===== config.mk =====
export PLATFORM = asap7
export DESIGN_NAME = uart_baud_gen
export DESIGN_NICKNAME = d
export VERILOG_FILES = /design/src/rtl/uart_types.sv /design/src/rtl/uart_frac_divider.sv /design/src/rtl/uart_baud_gen.sv
export SDC_FILE = /design/constraint.sdc
export NUM_CORES = 1
export LEC_CHECK = 0
export BUFFER_PORTS_ARGS = -buffer_cell BUFx2_ASAP7_75t_R
export CORE_MARGIN = 1.5
export CORE_UTILIZATION = 54
export CORNER = BC
export CTS_CLUSTER_DIAMETER = 10
export CTS_CLUSTER_SIZE = 10
export DETAILED_ROUTE_END_ITERATION = 12
export PLACE_DENSITY = 0.76
export SLEW_MARGIN = 20
export SYNTH_ARGS = -nofsm -noshare
export SYNTH_HDL_FRONTEND = slang
export SYNTH_HIERARCHICAL = 1
export SYNTH_MINIMUM_KEEP_SIZE = 0
export SYNTH_SLANG_ARGS = --single-unit

===== constraint.sdc =====
# times in ps, capacitances in fF
create_clock -name clk -period 281 [get_ports clk]
set_input_delay 14.05 -clock clk [delete_from_list [all_inputs] [get_ports clk]]
set_output_delay 14.05 -clock clk [all_outputs]
set_load 0.5 [all_outputs]

===== src/rtl/uart_types.sv =====
// Shared UART types: baud divisor widths and default oversampling and reset divisor.
package uart_types;

    localparam int BAUD_DIV_W     = 16;
    localparam int BAUD_FRAC_W    = 4;
    localparam int BAUD_OSR       = 16;
    localparam int BAUD_RESET_DIV = 4;

    typedef logic [BAUD_DIV_W-1:0]  baud_div_t;
    typedef logic [BAUD_FRAC_W-1:0] baud_frac_t;

endpackage


===== src/rtl/uart_frac_divider.sv =====
// Fractional clock divider producing the raw oversampling tick and divisor-change ack.
// tick_stb is the pre-register reload strobe; os_tick and div_ack follow it by one cycle.
module uart_frac_divider
    import uart_types::*;
#(
    parameter int DIV_W     = BAUD_DIV_W,
    parameter int FRAC_W    = BAUD_FRAC_W,
    parameter int RESET_DIV = BAUD_RESET_DIV
) (
    input  logic              clk,
    input  logic              rst,
    input  logic              enable,
    input  logic [DIV_W-1:0]  div_int,
    input  logic [FRAC_W-1:0] div_frac,
    input  logic              div_load,
    output logic              div_ack,
    output logic              tick_stb,
    output logic              os_tick
);

    logic [DIV_W-1:0]  cnt_q, cnt_d;
    logic [FRAC_W-1:0] acc_q, acc_d;
    logic [DIV_W-1:0]  act_int_q, act_int_d;
    logic [FRAC_W-1:0] act_frac_q, act_frac_d;
    logic [DIV_W-1:0]  pend_int_q, pend_int_d;
    logic [FRAC_W-1:0] pend_frac_q, pend_frac_d;
    logic              pend_vld_q, pend_vld_d;
    logic              ack_q, ack_d;
    logic              os_q, os_d;

    logic              reload;
    logic              apply;
    logic              carry;
    logic [DIV_W-1:0]  use_int;
    logic [DIV_W-1:0]  eff_int;
    logic [FRAC_W-1:0] use_frac;
    logic [FRAC_W-1:0] acc_base;
    logic [FRAC_W-1:0] acc_sum;

    always_comb begin
        reload   = enable && (cnt_q == '0);
        // A pending divisor lands on the next reload, or immediately while frozen.
        apply    = pend_vld_q && (reload || !enable);
        use_int  = apply ? pend_int_q  : act_int_q;
        use_frac = apply ? pend_frac_q : act_frac_q;
        eff_int  = (use_int == '0) ? DIV_W'(1) : use_int;
        acc_base = apply ? '0 : acc_q;
        {carry, acc_sum} = {1'b0, acc_base} + {1'b0, use_frac};

        cnt_d       = cnt_q;
        acc_d       = acc_q;
        act_int_d   = act_int_q;
        act_frac_d  = act_frac_q;
        pend_int_d  = pend_int_q;
        pend_frac_d = pend_frac_q;
        pend_vld_d  = pend_vld_q;
        ack_d       = apply;
        os_d        = reload;

        if (apply) begin
            act_int_d  = pend_int_q;
            act_frac_d = pend_frac_q;
            acc_d      = '0;
            pend_vld_d = 1'b0;
        end

        if (reload) begin
            acc_d = acc_sum;
            cnt_d = eff_int - DIV_W'(1) + DIV_W'(carry);
        end else if (enable) begin
            cnt_d = cnt_q - DIV_W'(1);
        end

        // A load arriving alongside an application becomes the next pending value.
        if (div_load) begin
            pend_int_d  = div_int;
            pend_frac_d = div_frac;
            pend_vld_d  = 1'b1;
        end
    end

    always_ff @(posedge clk) begin
        if (rst) begin
            cnt_q       <= DIV_W'(RESET_DIV - 1);
            acc_q       <= '0;
            act_int_q   <= DIV_W'(RESET_DIV);
            act_frac_q  <= '0;
            pend_int_q  <= '0;
            pend_frac_q <= '0;
            pend_vld_q  <= 1'b0;
            ack_q       <= 1'b0;
            os_q        <= 1'b0;
        end else begin
            cnt_q       <= cnt_d;
            acc_q       <= acc_d;
            act_int_q   <= act_int_d;
            act_frac_q  <= act_frac_d;
            pend_int_q  <= pend_int_d;
            pend_frac_q <= pend_frac_d;
            pend_vld_q  <= pend_vld_d;
            ack_q       <= ack_d;
            os_q        <= os_d;
        end
    end

    assign tick_stb = reload;
    assign os_tick  = os_q;
    assign div_ack  = ack_q;

endmodule


===== src/rtl/uart_baud_gen.sv =====
// UART baud generator: fractional oversampling tick plus TX bit and re-phasable RX mid-bit ticks.
// All outputs registered; ticks appear one cycle after the divider reload decision.
module uart_baud_gen
    import uart_types::*;
#(
    parameter int DIV_W     = BAUD_DIV_W,
    parameter int FRAC_W    = BAUD_FRAC_W,
    parameter int OSR       = BAUD_OSR,
    parameter int RESET_DIV = BAUD_RESET_DIV
) (
    input  logic                   clk,
    input  logic                   rst,
    input  logic                   enable,
    input  logic [DIV_W-1:0]       div_int,
    input  logic [FRAC_W-1:0]      div_frac,
    input  logic                   div_load,
    output logic                   div_ack,
    input  logic                   rx_resync,
    output logic                   os_tick,
    output logic                   tx_bit_tick,
    output logic                   rx_sample_tick,
    output logic [$clog2(OSR)-1:0] rx_phase
);

    localparam int              PH_W    = $clog2(OSR);
    localparam logic [PH_W-1:0] TX_LAST = PH_W'(OSR - 1);
    localparam logic [PH_W-1:0] RX_MID  = PH_W'(OSR / 2 - 1);

    logic            tick_stb;
    logic [PH_W-1:0] tx_ph_q, tx_ph_d;
    logic [PH_W-1:0] rx_ph_q, rx_ph_d;
    logic            tx_bit_q, tx_bit_d;
    logic            rx_smp_q, rx_smp_d;

    uart_frac_divider #(
        .DIV_W     (DIV_W),
        .FRAC_W    (FRAC_W),
        .RESET_DIV (RESET_DIV)
    ) u_div (
        .clk      (clk),
        .rst      (rst),
        .enable   (enable),
        .div_int  (div_int),
        .div_frac (div_frac),
        .div_load (div_load),
        .div_ack  (div_ack),
        .tick_stb (tick_stb),
        .os_tick  (os_tick)
    );

    // Phases advance on the edge that launches os_tick; OSR is a power of two so they wrap naturally.
    always_comb begin
        tx_ph_d  = tx_ph_q;
        rx_ph_d  = rx_ph_q;
        tx_bit_d = 1'b0;
        rx_smp_d = 1'b0;
        if (tick_stb) begin
            tx_ph_d  = tx_ph_q + PH_W'(1);
            tx_bit_d = (tx_ph_q == TX_LAST);
            rx_ph_d  = rx_ph_q + PH_W'(1);
            rx_smp_d = (rx_ph_q == RX_MID);
        end
        // Resync sampled on the tick-launching edge wins and swallows that sample.
        if (rx_resync) begin
            rx_ph_d  = '0;
            rx_smp_d = 1'b0;
        end
    end

    always_ff @(posedge clk) begin
        if (rst) begin
            tx_ph_q  <= '0;
            rx_ph_q  <= '0;
            tx_bit_q <= 1'b0;
            rx_smp_q <= 1'b0;
        end else begin
            tx_ph_q  <= tx_ph_d;
            rx_ph_q  <= rx_ph_d;
            tx_bit_q <= tx_bit_d;
            rx_smp_q <= rx_smp_d;
        end
    end

    assign tx_bit_tick    = tx_bit_q;
    assign rx_sample_tick = rx_smp_q;
    assign rx_phase       = rx_ph_q;

endmodule

==> results of run 1 <==
worst max-delay path by stage:
stage                                  from                           end  slack [ps]
6_report       u_div/cnt_q[13]$_SDFFE_PP0P_   u_div/cnt_q[6]$_SDFFE_PP0P_           8
5_1_grt        u_div/cnt_q[13]$_SDFFE_PP0P_   u_div/cnt_q[6]$_SDFFE_PP0P_           2
4_1_cts        u_div/cnt_q[13]$_SDFFE_PP0P_   u_div/cnt_q[6]$_SDFFE_PP0P_          10
3_5_place_dp    u_div/cnt_q[4]$_SDFFE_PP0P_  u_div/cnt_q[14]$_SDFFE_PP0P_           9
3_3_place_gp    u_div/cnt_q[4]$_SDFFE_PP0P_  u_div/cnt_q[14]$_SDFFE_PP0P_          12
2_1_floorplan  u_div/cnt_q[12]$_SDFFE_PP0P_  u_div/cnt_q[14]$_SDFFE_PP0P_         0.3
cell usage after synthesis (all sizes together) (2+ instances only):
library cell | n | area [um^2]
BUF | 24 | 1.94
AND2 | 20 | 1.75
AO21 | 25 | 2.20
AND3 | 34 | 2.97
MAJ | 3 | 0.394
NOR2 | 25 | 2.19
OR2 | 10 | 0.875
AO31 | 2 | 0.467
NAND2 | 37 | 3.30
AOI21 | 13 | 1.52
INV | 25 | 1.20
AND4 | 15 | 1.56
OR3 | 15 | 1.31
OA211 | 35 | 4.08
XOR2 | 3 | 0.481
XNOR2 | 17 | 2.73
OA21 | 29 | 2.96
OA31 | 2 | 0.437
OAI21 | 5 | 0.583
OR4 | 5 | 0.510
AND5 | 10 | 1.34
DFFHQN | 73 | 21.3
metal layers:
metal / GRT usage, % / wire length, um / vias up
M1: - / - / 1717
M2: 17.8 / 451 / 2289
M3: 14.8 / 528 / 216
M4: 1.89 / 89 / 22
M5: 2.24 / 20 / 0
M6: 0 / 0 / 0
M7: 0 / 0 / -
flip-flops by register name, summed over array words and instances (netlist names):
register,cells
u_div/pend_int_q,16
tx_bit_tick,1
rx_phase,4
u_div/act_int_q,16
u_div/div_ack,1
u_div/acc_q,4
rx_sample_tick,1
u_div/os_tick,1
u_div/pend_vld_q,1
u_div/pend_frac_q,4
u_div/act_frac_q,4
u_div/cnt_q,16
tx_ph_q,4
per-stage QoR:
step	worst slack [ps]	utilization, %
finish	7.91	65.3
global route	2.32	65.3
CTS	10.5	65.2
detailed placement	8.89	60.7
global placement	11.8	60.7
floorplan	0.326	-
repair_timing:
action	in CTS	in global routing
hold endpoints to repair	37	1
endpoints found under the setup margin	0	1
resized for setup	0	1
hold buffers	45	1
logic make-up (layout without fill, tap and decap cells):
| family | Yosys count | count (layout) | synth area share [%] |
|---|---|---|---|
| compound gates | 115 | 115 | 22.6 |
| xor+xnor | 20 | 20 | 5.66 |
| fa+ha+maj | 3 | 3 | 0.695 |
| buf+inv | 49 | 148 | 5.53 |
| flops | 73 | 73 | 37.6 |
| simple gates | 171 | 171 | 27.9 |
critical path: cells and delay by family (launching register included):
kind	cells	cell delay (ps)
and+or+nand+nor	6	130
AOI/OAI and AO/OA	3	58
DFF	1	50
buffers and inverters	1	21
layout make-up:
type | instances | area [um^2] | share of cell area, %
multi-input cells | 309 | 32.2 | 48.4
flip-flops and latches | 73 | 21.3 | 32.0
repair buffers | 107 | 8.40 | 12.6
well taps | 74 | 2.16 | 3.24
inverters | 25 | 1.20 | 1.80
clock buffers | 14 | 1.11 | 1.67
clock inverters | 2 | 0.146 | 0.219
power breakdown:
| part | internal (mW) | switching (mW) |
|---|---|---|
| Sequential | 0.409 | 0.0171 |
| Combinational | 0.0913 | 0.0781 |
| Clock | 0.0768 | 0.136 |
| Total | 0.578 | 0.231 |
==> impl_metrics.py, run 1 <==
metrics = {
    "detailed_routing": {
        "totalWireLength_mm": 1.09,
        "drt_iter0_drc": 91,
        "dr.pass1.iters": 4,
        "vias": 4244,
        "wl_per_cell_um": 1.80,
        "drc": 0,
        "viasPerCell": 7.03,
        "route.antenna.remaining_nets": 0,
    },
    "min_path": {
        "hold_path.class": "in2reg",
        "min_from": "rx_resync",
        "holdPathEnd": "rx_phase[3]$_SDFFE_PP0P_",
        "hold_depth": 5,
    },
    "layout": {
        "n_antenna_cell": 0,
        "nets": 550,
        "final_common_cell": "BUFx2",
        "fin_cells": 604,
        "design_area_um2": 66.5,
        "drive_gt1_share_pct": 48.1,
        "syn_to_final_growth_pct": 17.4,
        "layout_common_cells": "BUFx2 (90), DFFHQNx1 (72), NAND2x1 (36), OA211x2 (35), AND3x1 (34)",
        "fillers": 548,
    },
    "placement": {
        "dp_hpwl_um": 793,
        "gp_congestion": 0.537,
        "placed_cell_area_um2": 61.9,
        "dpl.cell_count": 542,
        "io_buffers": 32,
    },
    "die": {
        "initial_core_util_pct": 55.6,
        "fp.dieH_um": 13.2,
        "rows": 37,
        "pin_count": 33,
        "die_w_um": 13.2,
        "core_area_um2": 102,
        "die_area_um2": 175,
    },
    "sta": {
        "slew_viol_final": 0,
        "fin_skew_ps": 4.10,
        "setup_viol": 0,
        "tightest_slew_ps": 103,
        "tns_ps": 0,
        "period_minus_slack_ps": 273,
        "final_hold_viol_count": 0,
        "rsz0062_at_grt": "false",
        "slew_headroom_pct": 67.8,
        "fmax_mhz": 3660,
        "holdWs_ps": 7.58,
        "period_share_pct": 97.2,
    },
    "logic_synthesis": {
        "avgSynthCellArea_um2": 0.131,
        "ys_types": 34,
        "yosys_warnings": 33,
        "ys_seq_area_share_pct": 37.6,
        "async_flop_share_pct": 0,
        "synthesis.nets": 456,
        "netlist_area_um2": 56.7,
        "ys_seq_elements": 73,
        "synth_cells": 431,
        "ys.flop_type": "DFFHQNx1",
    },
    "global_route": {
        "grt_max_degree": 24,
        "grt_pass1_vias": 3808,
        "grt.overflow.total": 0,
        "grt_pass1_wl_mm": 1.77,
        "track_usage_pct": 7.54,
    },
    "critical_path": {
        "crit_required_ps": 316,
        "r2r-start": "u_div/cnt_q[13]$_SDFFE_PP0P_",
        "cp.arrival_ps": 308,
        "startpoint_type": "flop",
        "critical_path_class": "reg2reg",
        "endpoint_kind": "flop",
        "critPathSlowestCell": "DFFHQNx1",
        "crit_path_max_fanout": 7,
        "crit_chain": "AND4x2 -> NAND2x2 -> OAI21x1 -> AND2x2 -> BUFx3 -> AND4x1 -> NOR2x1 -> OR3x1 -> OA211x2 -> AOI211x1",
        "reg2reg_slack_ps": 8,
        "r2r-end": "u_div/cnt_q[6]$_SDFFE_PP0P_",
        "reg2reg_depth": 10,
        "slowest_delay_ps": 50,
    },
    "clock_network": {
        "htreeDepth": 3,
        "clock_path_buffers": 2,
        "numClockSinks": 73,
        "cts_buffers": 9,
        "clk_pin_slew_worst_paths_ps": 27,
        "cts_tree": "built",
        "clock_latency_ps": 47,
        "postCtsSetupRepairBufs": 0,
        "root_buffer": "BUFx2",
    },
    "job": {
        "cap_violations": 0,
    },
    "power": {
        "power_mw": 0.809,
        "ir_drop_v": 0.00390,
        "powerDensity_mw_per_mm2": 12200,
        "leakage_nw": 44.6,
    },
    "run_status": {
        "outcome": "finished clean",
    },
}
Power figures use the tool's default switching activity.
==> inputs of run 2 (changes only) <==
--- a/config.mk
+++ b/config.mk
@@ -10,12 +10,10 @@
 export CORE_UTILIZATION = 54
 export CORNER = BC
 export CTS_CLUSTER_DIAMETER = 10
-export CTS_CLUSTER_SIZE = 10
+export CTS_CLUSTER_SIZE = 40
 export DETAILED_ROUTE_END_ITERATION = 12
-export PLACE_DENSITY = 0.76
+export PLACE_DENSITY = 0.77
 export SLEW_MARGIN = 20
 export SYNTH_ARGS = -nofsm -noshare
 export SYNTH_HDL_FRONTEND = slang
-export SYNTH_HIERARCHICAL = 1
-export SYNTH_MINIMUM_KEEP_SIZE = 0
 export SYNTH_SLANG_ARGS = --single-unit
==> run 2 against run 1 <==
Compared with the run above:
- wire length is 9.3% lower
- critical path depth grew 1
- clock skew is 0.96 ps higher
- power increased by 3.3%
- maximum frequency fell by 2.2%
- area after synthesis is 3.0% lower
- critical path type unchanged
- critical endpoint is now u_div.cnt_q[7]$_SDFFE_PP0P_
- highest routed layer unchanged
==> impl_metrics.py, run 2 <==
metrics = {
    "run_status": {
        "outcome": "finished clean",
    },
    "logic_synthesis": {
        "ys_seq_area_share_pct": 38.7,
        "synth_top_area_share_pct": 38.7,
        "synthesis.nets": 437,
        "yosys_warnings": 1,
        "netlist_top_cells_count": "DFFHQNx1 (73), AND2x2 (34), OA211x2 (34)",
        "ys_types": 35,
        "yosys.area.top_type": "DFFHQNx1",
        "synth_cells": 412,
        "synth.area.top_cells": "DFFHQNx1 (39%), OA211x2 (7.2%), AND2x2 (5.4%)",
        "post-synth-top-count-cell": "DFFHQNx1",
        "async_flop_share_pct": 0,
        "netlist_area_um2": 55.0,
        "ys.flop_type": "DFFHQNx1",
        "avgSynthCellArea_um2": 0.133,
        "ys_seq_elements": 73,
    },
    "die": {
        "die_w_um": 13.1,
        "pin_count": 33,
        "die_area_um2": 171,
        "core_area_um2": 97.6,
        "fp.dieH_um": 13.1,
        "rows": 36,
        "initial_core_util_pct": 56.3,
    },
    "layout": {
        "multi_input_area_um2": 30.9,
        "reg_top3": "u_div.act_int_q: 16 flops, u_div.cnt_q: 16 flops, u_div.pend_int_q: 16 flops",
        "design_area_um2": 67.0,
        "fin_cells": 603,
        "n_antenna_cell": 0,
        "nets": 551,
        "final_common_cell": "BUFx2",
        "fillers": 501,
        "syn_to_final_growth_pct": 21.9,
        "layout_common_cells": "BUFx2 (85), DFFHQNx1 (73), BUFx3 (48), AND2x2 (34), OA211x2 (34)",
        "drive_gt1_share_pct": 52.5,
        "seqCellArea_um2": 21.3,
    },
    "global_route": {
        "track_usage_pct": 7.29,
        "grt_pass1_vias": 3730,
        "grt_pass1_wl_mm": 1.63,
        "grt.overflow.total": 0,
        "grt_max_degree": 31,
    },
    "clock_network": {
        "clock_path_buffers": 2,
        "root_buffer": "BUFx2",
        "numClockSinks": 73,
        "clk_pin_slew_worst_paths_ps": 28,
        "cts_buffers": 9,
        "clock_latency_ps": 49,
        "cts_tree": "built",
        "htreeDepth": 3,
    },
    "sta": {
        "tightest_slew_ps": 124,
        "fmax_mhz": 3580,
        "slew_headroom_pct": 61.3,
        "rsz0062_at_grt": "true",
        "period_minus_slack_ps": 279,
        "final_hold_viol_count": 0,
        "slew_viol_final": 0,
        "period_share_pct": 99.3,
        "setup_viol": 0,
        "fin_skew_ps": 5.06,
    },
    "detailed_routing": {
        "viasPerCell": 6.59,
        "vias": 3976,
        "drt_iter0_drc": 102,
        "route.antenna.remaining_nets": 0,
        "dr.pass1.iters": 4,
        "drc": 0,
        "totalWireLength_um": 989,
        "wl_per_cell_um": 1.64,
    },
    "power": {
        "powerDensity_mw_per_mm2": 12500,
        "ir_drop_v": 0.00353,
        "leakage_nw": 46.8,
    },
    "min_path": {
        "hold_path.class": "in2reg",
    },
    "placement": {
        "gp_congestion": 0.523,
        "dpl.cell_count": 537,
        "placed_cell_area_um2": 61.6,
        "dp_hpwl_um": 708,
        "io_buffers": 32,
    },
    "critical_path": {
        "critical_path_class": "reg2reg",
        "crit_path_max_fanout": 5,
        "endpoint_kind": "flop",
        "crit_required_ps": 318,
        "startpoint_type": "flop",
        "cp.arrival_ps": 316,
    },
    "job": {
        "cap_violations": 0,
    },
}
==> run 2: path summary, 6_finish.rpt <==
| check | start | endpoint | slack [ps] | cells past startpoint |
|---|---|---|---|---|
| setup reg to reg | u_div.cnt_q[3]$_SDFFE_PP0P_ | u_div.cnt_q[7]$_SDFFE_PP0P_ | 2 | 11 |
| hold reg to reg | u_div.pend_frac_q[2]$_SDFFE_PP0P_ | u_div.act_frac_q[2]$_SDFF_PP0_ | 37 | 1 |
| hold / removal | enable | u_div.cnt_q[4]$_SDFFE_PP0P_ | 5 | 4 |
| setup / recovery | u_div.cnt_q[3]$_SDFFE_PP0P_ | u_div.cnt_q[7]$_SDFFE_PP0P_ | 2 | 11 |
==> run 2: layout make-up <==
cell class,count,share of cell area [%]
clock buffers,11,1.26
inverters,24,1.59
multi-input cells,292,46.2
well taps,72,3.13
flip-flops and latches,73,31.8
clock inverters,5,1.00
repair buffers,126,15.1
==> run 2: per-layer routing <==
metal,wire length (um),share of wire [%],track usage [%]
M2,402,41,16.5
M6,0,0,0
M7,0,0,0
M5,27,2.7,2.28
M3,476,48,14.5
M4,83,8.4,2.26
==> run 2: through the flow <==
step	util [%]	hold slack, ps	total power, mW	setup slack (ps)	TNS (ps)
3_3_place_gp	63.1	36.2	0.608	-6.11	-12.4
5_1_grt	68.6	3.19	0.858	-2.26	-5.64
2_1_floorplan	-	17.7	0.576	-17.0	-52.8
4_1_cts	68.3	3.90	0.835	3.28	0
3_5_place_dp	63.1	36.2	0.610	-10.3	-30.5
6_report	68.6	5.09	0.836	1.84	0
==> run 2: worst max-delay path: stages (launching register included) <==
cell and delay [ps]:
DFFHQNx1 44, AND4x2 29, AND4x2 32, BUFx3 18, OA211x2 19, AO21x2 18, BUFx3 16, AND4x1 24
OA211x2 24, XOR2x2 20, OA21x2 17, NOR2x1 7
==> run 2: logic make-up (layout without fill, tap and decap cells) <==
group	Yosys count	in the layout	synth area share, %
and+or+nand+nor	157	157	26.4
DFF	73	73	38.7
adders and majority gates	2	2	0.477
AOI/OAI and AO/OA	106	106	21.1
buffers and inverters	47	166	5.41
xor gates and xnor gates	27	27	7.93
==> run 2: repair_timing <==
item                                   4_1_cts  5_1_grt
gates resized for setup                      1        1
setup buffers                                5        2
pin swaps                                    3        5
setup endpoints to repair                   10        5
endpoints found under the hold margin       26        0
hold buffers                                43        0
==> run 2: where the power goes <==
| group | switching (mW) | internal, mW |
|---|---|---|
| combinational | 0.0820 | 0.106 |
| sequential | 0.0140 | 0.411 |
| clock | 0.153 | 0.0697 |
| total | 0.249 | 0.586 |
==> inputs of run 3 (changes only) <==
--- a/config.mk
+++ b/config.mk
@@ -16,4 +16,6 @@
 export SLEW_MARGIN = 20
 export SYNTH_ARGS = -nofsm -noshare
 export SYNTH_HDL_FRONTEND = slang
+export SYNTH_HIERARCHICAL = 1
+export SYNTH_MINIMUM_KEEP_SIZE = 0
 export SYNTH_SLANG_ARGS = --single-unit
==> run 3 against run 2 <==
Compared with the run above:
- first-iteration DRC count decreased by 51%
- non-clock buffer count fell by 16
- sequential share of layout area about the same
- worst hold slack better by 3.8 ps
- highest routed layer unchanged
==> impl_metrics.py, run 3 (same netlist as run 1, synthesis figures left out) <==
metrics = {
    "sta": {
        "period_minus_slack_ps": 273,
        "rsz0062_at_grt": "false",
        "fin_skew_ps": 3.72,
        "setup_viol": 0,
        "period_share_pct": 97.0,
        "worst_slack_ps": 8.36,
        "tightest_slew_ps": 113,
        "final_hold_viol_count": 0,
        "fmax_mhz": 3670,
        "tns_ps": 0,
        "slew_headroom_pct": 64.6,
        "slew_viol_final": 0,
    },
    "die": {
        "initial_core_util_pct": 55.6,
        "pin_count": 33,
        "rows": 37,
        "fp.dieH_um": 13.2,
        "die_area_um2": 175,
        "die_w_um": 13.2,
        "core_area_um2": 102,
    },
    "min_path": {
        "hold_path.class": "in2reg",
        "hold_depth": 4,
    },
    "global_route": {
        "grt_pass1_wl_mm": 1.74,
        "grt.overflow.total": 0,
        "grt_pass1_vias": 3774,
        "track_usage_pct": 7.42,
        "grt_max_degree": 27,
    },
    "layout": {
        "multi_input_area_um2": 32.2,
        "nets": 553,
        "reg_top3": "u_div/act_int_q: 16 flops, u_div/cnt_q: 16 flops, u_div/pend_int_q: 16 flops",
        "seqCellArea_um2": 21.3,
        "syn_to_final_growth_pct": 18.2,
        "drive_gt1_share_pct": 48.2,
        "final_common_cell": "BUFx2",
        "n_antenna_cell": 0,
        "layout_common_cells": "BUFx2 (90), DFFHQNx1 (73), NAND2x1 (36), OA211x2 (35), AND3x1 (34)",
        "fillers": 522,
    },
    "critical_path": {
        "endpoint_kind": "flop",
        "startpoint_type": "flop",
        "reg2reg_depth": 10,
        "cp.arrival_ps": 306,
        "reg2reg_slack_ps": 8,
        "crit_path_max_fanout": 16,
        "critical_path_class": "reg2reg",
        "crit_required_ps": 315,
    },
    "job": {
        "cap_violations": 0,
    },
    "detailed_routing": {
        "drt_iter0_drc": 50,
        "dr.pass1.iters": 4,
        "drc": 0,
        "vias": 4235,
        "totalWireLength_mm": 1.09,
        "viasPerCell": 6.98,
        "wl_per_cell_um": 1.79,
        "route.antenna.remaining_nets": 0,
    },
    "placement": {
        "io_buffers": 32,
        "post-place-ws_ps": 11.9,
        "gp_congestion": 0.545,
        "dp_hpwl_um": 798,
    },
    "power": {
        "ir_drop_v": 0.00367,
        "leakage_nw": 45.1,
        "powerDensity_mw_per_mm2": 12500,
    },
    "clock_network": {
        "clock_latency_ps": 46,
        "htreeDepth": 3,
        "cts_tree": "built",
        "root_buffer": "BUFx2",
        "clock_path_buffers": 2,
        "ctsResizeCount": 0,
        "clk_pin_slew_worst_paths_ps": 25,
        "cts_buffers": 9,
        "postCtsSetupRepairBufs": 0,
        "numClockSinks": 73,
    },
    "run_status": {
        "outcome": "finished clean",
    },
}
[run 3: stage by stage]
stage | power, mW | hold slack, ps | area, um^2 | utilization [%] | std cells
6_report | 0.836 | 8.88 | 67.0 | 65.7 | 607
5_1_grt | 0.859 | 4.60 | 67.0 | 65.7 | 607
4_1_cts | 0.835 | 1.23 | 66.9 | 65.6 | 606
3_5_place_dp | 0.598 | 36.3 | 62.1 | 60.9 | 544
3_3_place_gp | 0.597 | 35.2 | 62.1 | 60.9 | 544
2_1_floorplan | 0.570 | 20.4 | 56.7 | - | 431
[run 3: timing repair]
action / 4_1_cts / 5_1_grt
hold buffers: 46 / 1
endpoints found under the hold margin: 36 / 1
endpoints found under the setup margin: 0 / 1
[run 3: power breakdown]
part / total (mW) / switching [mW] / internal [mW]
Sequential: 0.427 / 0.0171 / 0.409
Combinational: 0.172 / 0.0784 / 0.0933
Clock: 0.237 / 0.135 / 0.103
Total: 0.836 / 0.230 / 0.606
[run 3: area by class of cell]
type	count	area share, %
clock inverter	1	0.109
tap	74	3.22
timing repair buffer	110	12.9
multi-input combinational	309	48.1
sequential	73	31.8
clock buffer	15	2.07
inverter	25	1.78
[run 3: critical path: stages (launching register included)]
cell	delay (ps)
DFFHQNx1	46
AND4x1	33
NAND2x2	15
OAI21x1	23
AND2x2	25
BUFx6f	18
AND4x1	26
NOR2x1	11
OR3x1	21
OA211x2	26
AOI211x1	10
[run 3: layer usage]
metal  wire (um)  global-route usage [%]
M5            15                    1.74
M7             0                       0
M4           104                    2.65
M6             0                       0
M3           528                    14.6
M2           437                    17.1
[run 3: worst paths after layout]
path | start | to
setup / recovery | u_div/cnt_q[11]$_SDFFE_PP0P_ | u_div/cnt_q[6]$_SDFFE_PP0P_
hold / removal | div_int[4] | u_div/pend_int_q[4]$_SDFFE_PP0P_
setup reg to reg | u_div/cnt_q[11]$_SDFFE_PP0P_ | u_div/cnt_q[6]$_SDFFE_PP0P_
hold reg to reg | u_div/pend_frac_q[3]$_SDFFE_PP0P_ | u_div/act_frac_q[3]$_SDFF_PP0_
